File: config.mk
export PLATFORM = ihp-sg13g2
export DESIGN_NAME = fragment_writer
export DESIGN_NICKNAME = d
export VERILOG_FILES = /design/src/rtl/fragment_writer.sv
export SDC_FILE = /design/constraint.sdc
export NUM_CORES = 1
export LEC_CHECK = 0
export ABC_CLOCK_PERIOD_IN_PS = 1900
export BUFFER_PORTS_ARGS = -buffer_cell sg13g2_buf_4
export CAP_MARGIN = 0
export CORE_ASPECT_RATIO = 1.5
export CORE_MARGIN = 20
export CORE_UTILIZATION = 61
export CTS_BUF_LIST = sg13g2_buf_8
export DETAILED_ROUTE_END_ITERATION = 6
export GPL_ROUTABILITY_DRIVEN = 0
export GPL_TIMING_DRIVEN = 0
export PLACE_DENSITY_LB_ADDON = 0.05
export SLEW_MARGIN = 20
export SYNTH_ARGS = -nofsm -noshare
export SYNTH_HDL_FRONTEND = slang
export SYNTH_SLANG_ARGS = --single-unit
File: constraint.sdc
create_clock -name I_CLOCK -period 1.9 [get_ports I_CLOCK]
set_clock_uncertainty 0.1 [all_clocks]
set_input_delay 0.19 -clock I_CLOCK [delete_from_list [all_inputs] [get_ports I_CLOCK]]
set_output_delay 0.19 -clock I_CLOCK [all_outputs]
set_load 0.02 [all_outputs]
File: src/rtl/fragment_writer.sv
// fragment_writer: FIFO-buffered framebuffer SRAM write stage; frame clear built only when FRAG_CLEAR_EN is defined
module fragment_writer #(
  parameter int          FIFO_DEPTH     = 8,
  parameter int          SRAM_WR_CYCLES = 2,
  parameter int          FB_PIXELS      = 256000,
  parameter logic [15:0] CLEAR_COLOR    = 16'h0000
) (
  input  logic        I_CLOCK,
  input  logic        I_RESET,
  input  logic        I_FRAG_VALID,
  input  logic [17:0] I_FRAG_ADDR,
  input  logic [15:0] I_FRAG_COLOR,
  output logic        O_FRAG_READY,
  input  logic        I_FRAME_START,
  output logic [17:0] O_SRAM_ADDR,
  output logic [15:0] O_SRAM_DATA,
  output logic        O_SRAM_WE_N,
  output logic        O_BUSY,
  output logic [7:0]  O_DROP_COUNT
);
  localparam int AW = (FIFO_DEPTH > 1) ? $clog2(FIFO_DEPTH) : 1;
  localparam int CW = AW + 1;
  localparam int WW = $clog2(SRAM_WR_CYCLES) + 1;

  typedef enum logic [2:0] {
    IDLE,
    LOAD,
    WRITE,
`ifdef FRAG_CLEAR_EN
    RECOVER,
    CLEAR
`else
    RECOVER
`endif
  } state_t;

  state_t state, next;
  logic [17:0] fifo_addr [FIFO_DEPTH];
  logic [15:0] fifo_color [FIFO_DEPTH];
  logic [AW-1:0] wr_ptr, rd_ptr;
  logic [CW-1:0] count;
  logic [WW-1:0] wcnt;
  logic full, empty, in_range, accept, push, pop, last_write, pend;

  assign full       = count == CW'(FIFO_DEPTH);
  assign empty      = count == '0;
  assign in_range   = 32'(I_FRAG_ADDR) < 32'(FB_PIXELS);
  assign accept     = I_FRAG_VALID && O_FRAG_READY;
  assign push       = accept && in_range;
  assign pop        = state == LOAD;
  assign last_write = wcnt == WW'(SRAM_WR_CYCLES - 1);
  assign O_BUSY     = !empty || state != IDLE || pend;

`ifdef FRAG_CLEAR_EN
  logic clear_pending, in_clear, clr_last;
  logic [17:0] clr_cnt;
  assign clr_last     = O_SRAM_ADDR == 18'(FB_PIXELS - 1);
  assign pend         = clear_pending;
  assign O_FRAG_READY = !full && !clear_pending && state != CLEAR;
  // Latch clear requests (extra pulses ignored) and step the clear address; clr_cnt is the next address to clear
  always_ff @(posedge I_CLOCK or posedge I_RESET)
    if (I_RESET) begin
      clear_pending <= 1'b0;
      in_clear      <= 1'b0;
      clr_cnt       <= '0;
    end else if (state == RECOVER && in_clear && clr_last) begin
      clear_pending <= 1'b0;
      in_clear      <= 1'b0;
      clr_cnt       <= '0;
    end else begin
      if (I_FRAME_START && !clear_pending) clear_pending <= 1'b1;
      if (next == CLEAR) begin
        in_clear <= 1'b1;
        clr_cnt  <= clr_cnt + 1'b1;
      end
    end
`else
  logic unused_frame_start;
  assign unused_frame_start = I_FRAME_START;
  assign pend               = 1'b0;
  assign O_FRAG_READY       = !full;
`endif

  // Next-state logic: clear waits for an empty FIFO; back-to-back fragments skip IDLE
  always_comb begin
    next = state;
    case (state)
`ifdef FRAG_CLEAR_EN
      IDLE:    next = (clear_pending && empty) ? CLEAR : !empty ? LOAD : IDLE;
      RECOVER: next = in_clear ? (clr_last ? IDLE : CLEAR) : !empty ? LOAD : IDLE;
      CLEAR:   next = WRITE;
`else
      IDLE:    next = empty ? IDLE : LOAD;
      RECOVER: next = empty ? IDLE : LOAD;
`endif
      LOAD:    next = WRITE;
      WRITE:   next = last_write ? RECOVER : WRITE;
      default: next = IDLE;
    endcase
  end

  // State register
  always_ff @(posedge I_CLOCK or posedge I_RESET)
    if (I_RESET) state <= IDLE;
    else state <= next;

  // FIFO pointers and occupancy; the pop lands on the edge that leaves LOAD
  always_ff @(posedge I_CLOCK or posedge I_RESET)
    if (I_RESET) begin
      wr_ptr <= '0;
      rd_ptr <= '0;
      count  <= '0;
    end else begin
      if (push) wr_ptr <= wr_ptr + 1'b1;
      if (pop) rd_ptr <= rd_ptr + 1'b1;
      count <= count + CW'(push) - CW'(pop);
    end

  // FIFO storage, unreset since occupancy alone defines valid entries
  always_ff @(posedge I_CLOCK)
    if (push) begin
      fifo_addr[wr_ptr]  <= I_FRAG_ADDR;
      fifo_color[wr_ptr] <= I_FRAG_COLOR;
    end

  // SRAM bus: address/data set up on entry to LOAD or CLEAR and held through RECOVER
  always_ff @(posedge I_CLOCK or posedge I_RESET)
    if (I_RESET) begin
      O_SRAM_ADDR <= '0;
      O_SRAM_DATA <= '0;
      O_SRAM_WE_N <= 1'b1;
      wcnt        <= '0;
    end else begin
      O_SRAM_WE_N <= next != WRITE;
      wcnt        <= (state == WRITE) ? wcnt + 1'b1 : '0;
      if (next == LOAD) begin
        O_SRAM_ADDR <= fifo_addr[rd_ptr];
        O_SRAM_DATA <= fifo_color[rd_ptr];
      end
`ifdef FRAG_CLEAR_EN
      if (next == CLEAR) begin
        O_SRAM_ADDR <= clr_cnt;
        O_SRAM_DATA <= CLEAR_COLOR;
      end
`endif
    end

  // Saturating count of out-of-range fragments that completed the handshake
  always_ff @(posedge I_CLOCK or posedge I_RESET)
    if (I_RESET) O_DROP_COUNT <= '0;
    else if (accept && !in_range && O_DROP_COUNT != 8'hFF) O_DROP_COUNT <= O_DROP_COUNT + 1'b1;
endmodule

* After elaboration in Yosys (flattened, before gate mapping)
Memory sizes are Yosys's and may differ from the RTL's. A register that Yosys moved wholly into a read port is not among the register bits.
Cells that the tools add are included.
** Word-level totals
- Bits of input ports :: 38
- Memories :: 2
- Bits in registers :: 24
- Bits in writable memories :: 272
- Word-level logic and storage cells :: 42
- Output and inout bits :: 45
** Operators by class
- Mux-type cells :: 6
- Reduce and logical (&&, ||, !) cells :: 12
- Magnitude comparators :: 1
- Equal/unequal tests :: 8
- Add/subtract/negate cells :: 6
** Memories
- fifo_addr :: depth 8, bits a word 18, rd ports 1, clocked after Yosys merged registers in 1, write ports 1, line 38 : logic [17:0] fifo_addr [FIFO_DEPTH];
- fifo_color :: depth 8, bits a word 16, rd ports 1, clocked after Yosys merged registers in 1, write ports 1, line 39 : logic [15:0] fifo_color [FIFO_DEPTH];
** Operators by type and width (number)
- $lt 18x18->1 const B :: 1
- $add 8x1->8 const B :: 1
- $ne 8x8->1 const B :: 1
- $add 3x1->3 const B :: 2
- $eq 3x1->1 const B :: 2
- $eq 3x2->1 const B :: 2
- $pmux 2 s3 :: 1
- $add 4x1->4 :: 1
- $eq 4x4->1 const B :: 1
- $logic_and 1x1->1 :: 4
- $logic_not 4->1 :: 1
- $mux 1 :: 4
- $sub 4x1->4 :: 1
- $logic_not 1->1 :: 3
- $logic_not 3->1 :: 1
- $ne 3x2->1 const B :: 1
- $reduce_bool 3->1 :: 1
- $add 2x1->2 const B :: 1
- $eq 2x1->1 const B :: 1
- $mux 2 :: 1
- $reduce_or 2->1 :: 1
- $logic_or 1x1->1 :: 1

* Depth between registers and ports, before layout
Gate-level depths: netlist of run 1.
- Depth after elaboration :: 6
- Mapped depth :: 8
- Mapped depth without buffers :: 5

* Worst setup path after synthesis of run 1
OpenSTA, ideal clock, no wires.
- Kind :: in2reg
- Start :: input port I_FRAG_ADDR[12]
- End :: memory fifo_addr[0][13]
- Buffers on the path :: 4
- Setup slack :: 0.604 ns
- Arrival :: 1.073 ns
- Required time :: 1.677 ns
- Stages :: 8
- Library setup time :: 0.123 ns
- Cells stage by stage :: buf_8 o21ai_1 or2_2 buf_8 and4_1 buf_8 buf_16 mux2_2
** Between the ends
- Longest elaborated chain between the ends :: 4
** RTL lines
- start, declared :: line 11 : input logic [17:0] I_FRAG_ADDR,
- $lt 18x18->1 :: line 47 : assign in_range = 32'(I_FRAG_ADDR) < 32'(FB_PIXELS);
- $logic_and 1x1->1 :: line 49 : assign push = accept && in_range;
- $mux 1 :: line 121 : if (push) begin
- $mux 1 (not written as such) :: line 122 : fifo_addr[wr_ptr] <= I_FRAG_ADDR;
- end, declared :: line 38
Every way passes these cells.

==> results of run 1 <==
## stage by stage
step | instance area (um^2) | worst slack [ps]
3_3_place_gp | 30800 | -307
2_1_floorplan | 30100 | 403
5_1_grt | 33300 | 2.93
3_5_place_dp | 31300 | -381
6_report | 33300 | 78.5
4_1_cts | 33200 | 3.23
## cell type report
type | count | area (um^2)
Buffer | 110 | 2160
Clock buffer | 57 | 1340
Clock inverter | 2 | 23.6
Fill cell | 1739 | 11800
Timing Repair Buffer | 152 | 1790
Multi-Input combinational cell | 580 | 9820
Inverter | 9 | 50.8
Tie cell | 272 | 1970
Sequential cell | 329 | 16100
## routing by layer
metal   wire length [um]  vias up  global-route usage (%)
Metal1                 -     4732                       -
Metal2             29900     4293                    27.5
Metal3             20700      140                    15.3
Metal4              1580        0                   0.553
Metal5                 0        -                       0
## repair_timing
action                     4_1_cts  5_1_grt
setup endpoints to repair       89      115
pin swaps                        0        2
hold endpoints to repair       149        0
setup buffers                    0        2
hold buffers                    31        0
resized for setup               14       19
## worst max path at each step
stage / startpoint / end / depth (start not counted)
detailed placement: I_FRAG_ADDR[11] / fifo_color[2][10] / 11
global placement: I_RESET / O_SRAM_ADDR[2] / 2
floorplan: I_RESET / O_DROP_COUNT[0] / 1
finish: rd_ptr[0] / O_SRAM_ADDR[17] / 7
CTS: I_FRAG_ADDR[11] / fifo_addr[1][1] / 11
global route: I_FRAG_ADDR[13] / fifo_color[3][9] / 11
## cells by family after synthesis
logic type	synth area share, %
AO/OA/AOI/OAI	2.76
XOR/XNOR	0.670
buffers and inverters	7.85
flip-flops	57.2
multiplexers	26.9
other	0.0258
AND/OR/NAND/NOR	4.59
## synth_stat cells, types with 6 or more instances
library cell | count | area share (%)
nor3_1 | 7 | 0.23
nor4_1 | 8 | 0.31
buf_2 | 14 | 0.45
buf_4 | 28 | 1.4
mux2_2 | 11 | 0.78
mux4_1 | 68 | 9.2
xor2_1 | 6 | 0.31
o21ai_1 | 10 | 0.32
buf_1 | 28 | 0.72
nand2b_1 | 6 | 0.19
nand2_1 | 8 | 0.21
dfrbpq_1 | 329 | 57
mux2_1 | 262 | 17
buf_16 | 22 | 3.5
xnor2_1 | 7 | 0.36
nor2b_1 | 39 | 1.3
nand4_1 | 6 | 0.23
nor2_1 | 43 | 1.1
a21oi_1 | 70 | 2.3
inv_1 | 8 | 0.15
buf_8 | 18 | 1.5
## cells in the final DEF, fill, tap and decap left out, types with 31 or more instances in the layout
cell type	count
dfrbpq_1	329
tiehi	272
mux2_1	262
buf_4	77
buf_8	75
buf_1	72
a21oi_1	70
mux4_1	68
nor2_1	43
buf_2	42
nor2b_1	39
dlygate4sd3_1	31
## critical path, delay by kind of cell (launching register included)
| family | cells | cell delay [ps] |
|---|---|---|
| flip-flops | 1 | 170 |
| AO/OA/AOI/OAI | 2 | 200 |
| multiplexers | 1 | 350 |
| AND/OR/NAND/NOR | 1 | 80 |
| buffers and inverters | 3 | 790 |
## sequential cells by signal (all words and copies together), names as in the netlist
name / flops
O_SRAM_ADDR: 18
rd_ptr: 3
O_SRAM_WE_N: 1
count: 4
O_SRAM_DATA: 16
O_DROP_COUNT: 8
wr_ptr: 3
fifo_color: 128
state: 2
wcnt: 2
fifo_addr: 144
## report_power, final
part           internal, uW  switching (uW)
combinational          5420            3780
clock                  2220            1730
sequential            14200            1210
total                 21800            6710
==> impl_metrics.py, run 1 <==
metrics = {
    "clocking": {
        "cts_tree": "built",
        "path_clk_slew_ps": 30,
        "cts.htree.levels": 3,
        "insertion_delay_ps": 300,
        "cts-buffers-inserted": 51,
        "cts_sinks": 329,
        "ctsLongestPathBuffers": 3,
        "clock-root-buffer": "buf_8",
    },
    "logic_synthesis": {
        "ys_types": 36,
        "synth-seq-area-share_pct": 57.2,
        "synth_cells": 1029,
        "ys_warn_count": 1,
        "synth-main-ff-cell": "dfrbpq_1",
        "syn_area_per_cell_um2": 27.4,
        "synth_seq_cells": 329,
        "syn-cell-area_um2": 28200,
    },
    "grt": {
        "grt_usage_pct": 10.6,
        "grt_overflow_total": 0,
        "grt_pass1_vias": 9877,
        "antenna_found_initial": 0,
        "grt_max_degree": 9,
        "grt_pass1_wl_um": 77100,
    },
    "drt": {
        "drtIter0Drc": 459,
        "drt_wl_total_um": 52200,
        "first_pass_iters": 4,
        "detail-route-antenna-nets": 0,
        "vias": 9165,
        "drc": 0,
        "wl_per_cell_um": 34.5,
        "vias_per_cell": 6.07,
    },
    "sta": {
        "slew_headroom_pct": 77.2,
        "grt_setup_unrepaired": "no",
        "holdWs_ps": 77.7,
        "setup_viol": 0,
        "maxSlewViolCount": 0,
        "tightest_slew_ps": 573,
        "fin_crit_sh_pct": 95.9,
        "fin_tns_setup_ps": 0,
        "drv_fanout": 0,
        "fin_crit_ps": 1820,
        "hold_viol": 0,
        "clock.fmax_mhz": 549,
    },
    "floorplanning": {
        "core_area_um2": 45000,
        "tap_cells": 0,
        "boundaryPins": 83,
        "die_h_um": 303,
        "die_w_um": 215,
        "num_rows": 68,
        "initial_core_util_pct": 62.5,
        "die_area_um2": 65300,
    },
    "setup_path": {
        "rrSetupSlack_ps": 80,
        "r2r-end": "O_SRAM_ADDR[17]",
        "slowest_stage": "buf_1",
        "startpoint_type": "register",
        "reg2reg_from": "rd_ptr[0]",
        "required_ps": 1970,
        "worst-r2r-cell-count": 7,
        "crit_type": "reg2reg",
        "cpPeakStageDelay_ps": 470,
        "worstPathArrival_ps": 1900,
        "critPathCaptureType": "register",
        "crit_fanout": 8,
        "cp_cell_sequence": "buf_2 -> buf_2 -> buf_1 -> mux4_1 -> nor2b_1 -> a21oi_1 -> a21oi_1",
    },
    "final_layout": {
        "stdcell_count": 1511,
        "area_growth_pct": 18.2,
        "antenna_cells_inserted": 0,
        "layout.nets": 1543,
        "drive_gt1_share_pct": 15.3,
        "fin_util_pct": 73.9,
    },
    "hold_path": {
        "min_to": "fifo_color[2][15]",
        "hp-class": "in2reg",
        "hold_start": "I_FRAG_COLOR[15]",
        "holdPathStages": 2,
    },
    "pwr": {
        "powerDensity_nw_per_um2": 857,
        "irDropWorstVdd_v": 0.0120,
        "p_leak_uw": 1.02,
        "power_uw": 28500,
    },
    "placement": {
        "dp_hpwl_um": 39400,
        "io_buffers": 46,
        "place_inst": 1419,
    },
    "outcome": {
        "outcome": "finished, final reports clean",
    },
    "flow_run": {
        "drv_cap": 0,
    },
}
Power figures use the tool's default switching activity.
==> inputs of run 2 (changes only) <==
- PLACE_DENSITY: unset -> 0.87
- PLACE_DENSITY_LB_ADDON: 0.05 -> unset
==> run 2 against run 1 <==
  * Design area hardly changed
  * Final cell count hardly changed
  * Global-route usage is 0.15 points higher
  * First-iteration DRC count is 22% higher
  * Wire length is 1.5% higher
  * Via count is 2.3% higher
  * Register-to-register slack hardly changed
  * Worst setup slack worse by 25 ps
==> impl_metrics.py, run 2 (synthesized netlist as in run 1, its figures left out) <==
metrics = {
    "drt": {
        "vias": 9374,
        "drtIter0Drc": 562,
        "wl_per_cell_um": 35.1,
        "detail-route-antenna-nets": 0,
        "first_pass_iters": 5,
        "drt_wl_total_um": 53000,
        "drc": 0,
        "vias_per_cell": 6.21,
    },
    "sta": {
        "fin_crit_sh_pct": 97.2,
        "fin_crit_ps": 1850,
        "setup_viol": 0,
        "tightest_slew_ps": 511,
        "clock.fmax_mhz": 542,
        "fin_tns_setup_ps": 0,
        "hold_viol": 0,
        "maxSlewViolCount": 0,
        "drv_fanout": 0,
        "slew_headroom_pct": 79.6,
    },
    "setup_path": {
        "crit_fanout": 8,
        "worstPathArrival_ps": 1920,
        "crit_family": "buffers and inverters",
        "cpPeakStageDelay_ps": 250,
        "cp_cell_sequence": "buf_16 -> buf_1 -> nand4_1 -> o21ai_1 -> buf_4 -> buf_1 -> or4_1 -> buf_8 -> buf_16 -> buf_1 -> mux2_1",
        "reg2reg_from": "count[1]",
        "crit_top_cell": "buf_1",
        "required_ps": 1970,
        "startpoint": "I_FRAG_ADDR[13]",
        "crit_type": "in2reg",
        "slowest_stage": "buf_1",
        "critPathCaptureType": "register",
        "crit_buf_inv": 7,
        "startpoint_type": "primary input",
    },
    "floorplanning": {
        "num_rows": 68,
        "core_area_um2": 45000,
        "boundaryPins": 83,
        "die_w_um": 215,
        "die_area_um2": 65300,
        "die_h_um": 303,
        "tap_cells": 0,
        "initial_core_util_pct": 62.5,
    },
    "final_layout": {
        "drive_gt1_share_pct": 15.2,
        "reg.largest.list": "fifo_addr (144), fifo_color (128), O_SRAM_ADDR (18)",
        "nFillCells": 1706,
        "layout.nets": 1542,
        "layout_commonest_cell": "dfrbpq_1",
        "largest_reg_flops": 144,
        "antenna_cells_inserted": 0,
        "final_cell_mix": "dfrbpq_1 (329), tiehi (272), mux2_1 (262)",
        "area_growth_pct": 18.1,
        "stdcell_count": 1510,
        "largest_register": "fifo_addr",
    },
    "hold_path": {
        "hp-class": "in2reg",
        "hold_start": "I_FRAG_COLOR[0]",
    },
    "clocking": {
        "cts-buffers-inserted": 51,
        "ctsLongestPathBuffers": 3,
        "insertion_delay_ps": 300,
        "cts.htree.levels": 3,
        "clock-root-buffer": "buf_8",
        "cts_sinks": 329,
        "cts_tree": "built",
        "path_clk_slew_ps": 30,
    },
    "flow_run": {
        "drv_cap": 0,
    },
    "grt": {
        "metal4_usage_pct": 0.572,
        "grt_max_degree": 9,
        "grt_usage_pct": 10.7,
        "grt_pass1_wl_um": 78600,
        "grt_overflow_total": 0,
        "metal2_usage_pct": 28.4,
        "busiest_layer": "Metal2",
        "use_metal3_pct": 15.1,
        "antenna_found_initial": 0,
        "grt_pass1_vias": 9860,
    },
    "pwr": {
        "irDropWorstVdd_v": 0.00961,
        "powerDensity_nw_per_um2": 861,
        "p_leak_uw": 1.03,
        "power_uw": 28600,
    },
    "placement": {
        "dp_hpwl_um": 39700,
        "place_inst": 1420,
        "io_buffers": 46,
    },
    "outcome": {
        "outcome": "finished, final reports clean",
    },
}
==> run 2: changes by cell type in the layout (fill, tap and decap cells not counted), sizes merged <==
cell,previous run,this run
buf,288,287
==> run 2: final timing paths <==
kind | slack [ps] | cells after the start | end
hold / removal | 90 | 2 | fifo_color[4][0]
max in group asynchronous | 550 | 6 | count[3]
min in group asynchronous | 200 | 3 | wr_ptr[2]
hold reg to reg | 180 | 1 | wcnt[0]
setup reg to reg | 90 | 9 | fifo_color[7][5]
setup / recovery | 50 | 11 | fifo_addr[3][0]
==> run 2: power by group <==
part           switching [uW]  total, uW  internal (uW)
clock network            1770       3990           2220
logic                    3840       9250           5410
registers                1240      15400          14200
total                    6850      28600          21800
==> run 2: cell type report <==
type | count | area (um^2) | area share, %
plain buffers | 110 | 2160 | 6.49
clock buffers | 57 | 1340 | 4.04
clock inverters | 2 | 23.6 | 0.0709
inverters | 9 | 50.8 | 0.153
multi-input cells | 580 | 9820 | 29.5
flip-flops and latches | 329 | 16100 | 48.4
tie cells | 272 | 1970 | 5.93
repair buffers | 151 | 1770 | 5.33
==> run 2: per-stage QoR <==
step	setup slack [ps]	cell area [um^2]	util, %	hold slack (ps)
floorplan	403	30100	-	155
global placement	-279	30800	68.4	165
detailed placement	-342	31300	69.6	168
CTS	7.11	33200	73.7	0.757
global route	-0.490	33300	73.9	69.4
finish	53.5	33300	73.9	89.5
==> run 2: per-layer routing <==
metal	up-vias	routed length, um
Metal3	226	20600
Metal1	4727	-
Metal4	0	2080
Metal2	4421	30300
Metal5	-	0
==> run 2: repair_timing <==
| action | CTS | global route |
|---|---|---|
| gates resized for setup | 9 | 22 |
| cloned | 0 | 0 |
| setup buffers | 0 | 0 |
| pin swaps | 0 | 0 |
| hold endpoints to repair | 123 | 12 |
| hold buffers | 29 | 2 |
| setup endpoints to repair | 51 | 165 |
==> inputs of run 3 (changes only) <==
- CORE_UTILIZATION: 61 -> 40
- PLACE_DENSITY: 0.87 -> 0.62
==> run 3 against run 2 <==
  * Sequential cell count did not move
  * Critical path depth did not move
  * Highest routed layer is now Metal5
  * Register-to-register slack improved by 50 ps
==> impl_metrics.py, run 3 (synthesized netlist as in run 1, its figures left out) <==
metrics = {
    "outcome": {
        "outcome": "finished, final reports clean",
    },
    "sta": {
        "fin_crit_sh_pct": 93.6,
        "setup_viol": 0,
        "maxSlewViolCount": 0,
        "fin_tns_setup_ps": 0,
        "fin_crit_ps": 1780,
        "clock.fmax_mhz": 562,
        "hold_viol": 0,
        "slew_headroom_pct": 79.0,
        "tightest_slew_ps": 526,
        "drv_fanout": 0,
    },
    "pwr": {
        "p_leak_uw": 2.51,
        "powerDensity_nw_per_um2": 861,
        "irDropWorstVdd_v": 0.0141,
        "power_uw": 28600,
    },
    "grt": {
        "grt_usage_pct": 7.90,
        "grt_max_degree": 9,
        "grt_pass1_wl_um": 81500,
        "grt_overflow_total": 0,
        "antenna_found_initial": 0,
        "grt_pass1_vias": 10000,
    },
    "clocking": {
        "clock-root-buffer": "buf_8",
        "insertion_delay_ps": 320,
        "cts.htree.levels": 3,
        "cts-buffers-inserted": 51,
        "cts_sinks": 329,
        "path_clk_slew_ps": 40,
        "ctsLongestPathBuffers": 3,
        "cts_tree": "built",
    },
    "drt": {
        "drt_wl_total_um": 55500,
        "detail-route-antenna-nets": 0,
        "drtIter0Drc": 425,
        "first_pass_iters": 4,
        "vias": 9078,
        "vias_per_cell": 6.02,
        "drc": 0,
        "wl_per_cell_um": 36.8,
    },
    "setup_path": {
        "worstPathArrival_ps": 1860,
        "required_ps": 1990,
        "critPathCaptureType": "register",
        "crit_fanout": 8,
        "rrSetupSlack_ps": 140,
        "startpoint_type": "primary input",
        "crit_type": "in2reg",
    },
    "final_layout": {
        "fin_util_pct": 47.9,
        "final_cell_mix": "dfrbpq_1 (329), tiehi (272), mux2_1 (262)",
        "antenna_cells_inserted": 0,
        "area_growth_pct": 18.1,
        "nFillCells": 3765,
        "design_area_um2": 33300,
        "layout.nets": 1541,
        "drive_gt1_share_pct": 15.2,
        "layout_commonest_cell": "dfrbpq_1",
        "largest_register": "fifo_addr",
        "largest_reg_flops": 144,
        "reg.largest.list": "fifo_addr (144), fifo_color (128), O_SRAM_ADDR (18)",
    },
    "floorplanning": {
        "tap_cells": 0,
        "die_w_um": 257,
        "die_h_um": 365,
        "boundaryPins": 83,
        "num_rows": 85,
        "die_area_um2": 93700,
        "initial_core_util_pct": 40.6,
        "core_area_um2": 69400,
    },
    "hold_path": {
        "hp-class": "in2reg",
    },
    "placement": {
        "place_area_um2": 31300,
        "dp_hpwl_um": 41800,
        "io_buffers": 46,
    },
    "flow_run": {
        "drv_cap": 0,
    },
}
## run 3: cell count changes in the layout (fill, tap and decap cells not counted)
cell	change
buf_4	+2
dlygate4sd3_1	-1
buf_2	-2
## run 3: per-layer routing
metal | vias to the layer above | wire [um] | global-route usage, %
Metal1 | 4724 | - | -
Metal2 | 4257 | 31200 | 20.7
Metal3 | 95 | 23500 | 11.9
Metal4 | 2 | 827 | 0
Metal5 | - | 37 | 0
## run 3: worst paths after layout
check / from / endpoint / depth (start not counted)
max reg2reg: rd_ptr[0] / O_SRAM_ADDR[14] / 7
min in group asynchronous: I_RESET / O_SRAM_DATA[9] / 3
max in group asynchronous: I_RESET / O_SRAM_DATA[2] / 5
min reg2reg: wcnt[0] / wcnt[0] / 1
max: I_FRAG_ADDR[11] / fifo_addr[2][13] / 11
min: I_FRAG_COLOR[15] / fifo_color[6][15] / 2
## run 3: what timing repair did
action,in CTS,in global routing
hold buffers,30,0
setup buffers,0,0
endpoints found under the hold margin,198,0
gates cloned,0,0
gates resized for setup,11,22
setup endpoints to repair,52,156
## run 3: worst max-delay path, stage by stage
cell	delay [ps]
buf_8	60
buf_1	150
o21ai_1	240
or2_2	150
buf_8	70
buf_1	190
and4_1	210
buf_8	120
buf_16	80
buf_2	180
mux2_2	220
## run 3: area by class of cell
class | count | area (um^2) | area share, %
Sequential cell | 329 | 16100 | 48.5
Multi-Input combinational cell | 580 | 9820 | 29.5
Buffer | 110 | 2160 | 6.51
Tie cell | 272 | 1970 | 5.93
Timing Repair Buffer | 150 | 1760 | 5.30
Clock buffer | 57 | 1340 | 4.04
Inverter | 9 | 50.8 | 0.153
Clock inverter | 2 | 23.6 | 0.0709
## run 3: where the power goes
part / internal, uW / switching, uW
Combinational: 5410 / 3880
Clock: 2220 / 1810
Sequential: 14200 / 1160
## run 3: through the flow
stage	std cells	hold slack [ps]	setup slack, ps
2_1_floorplan	1300	155	403
4_1_cts	1509	48.9	1.76
3_5_place_dp	1420	170	-370
3_3_place_gp	1346	166	-384
6_report	1509	75.8	122
5_1_grt	1509	43.2	-0.698
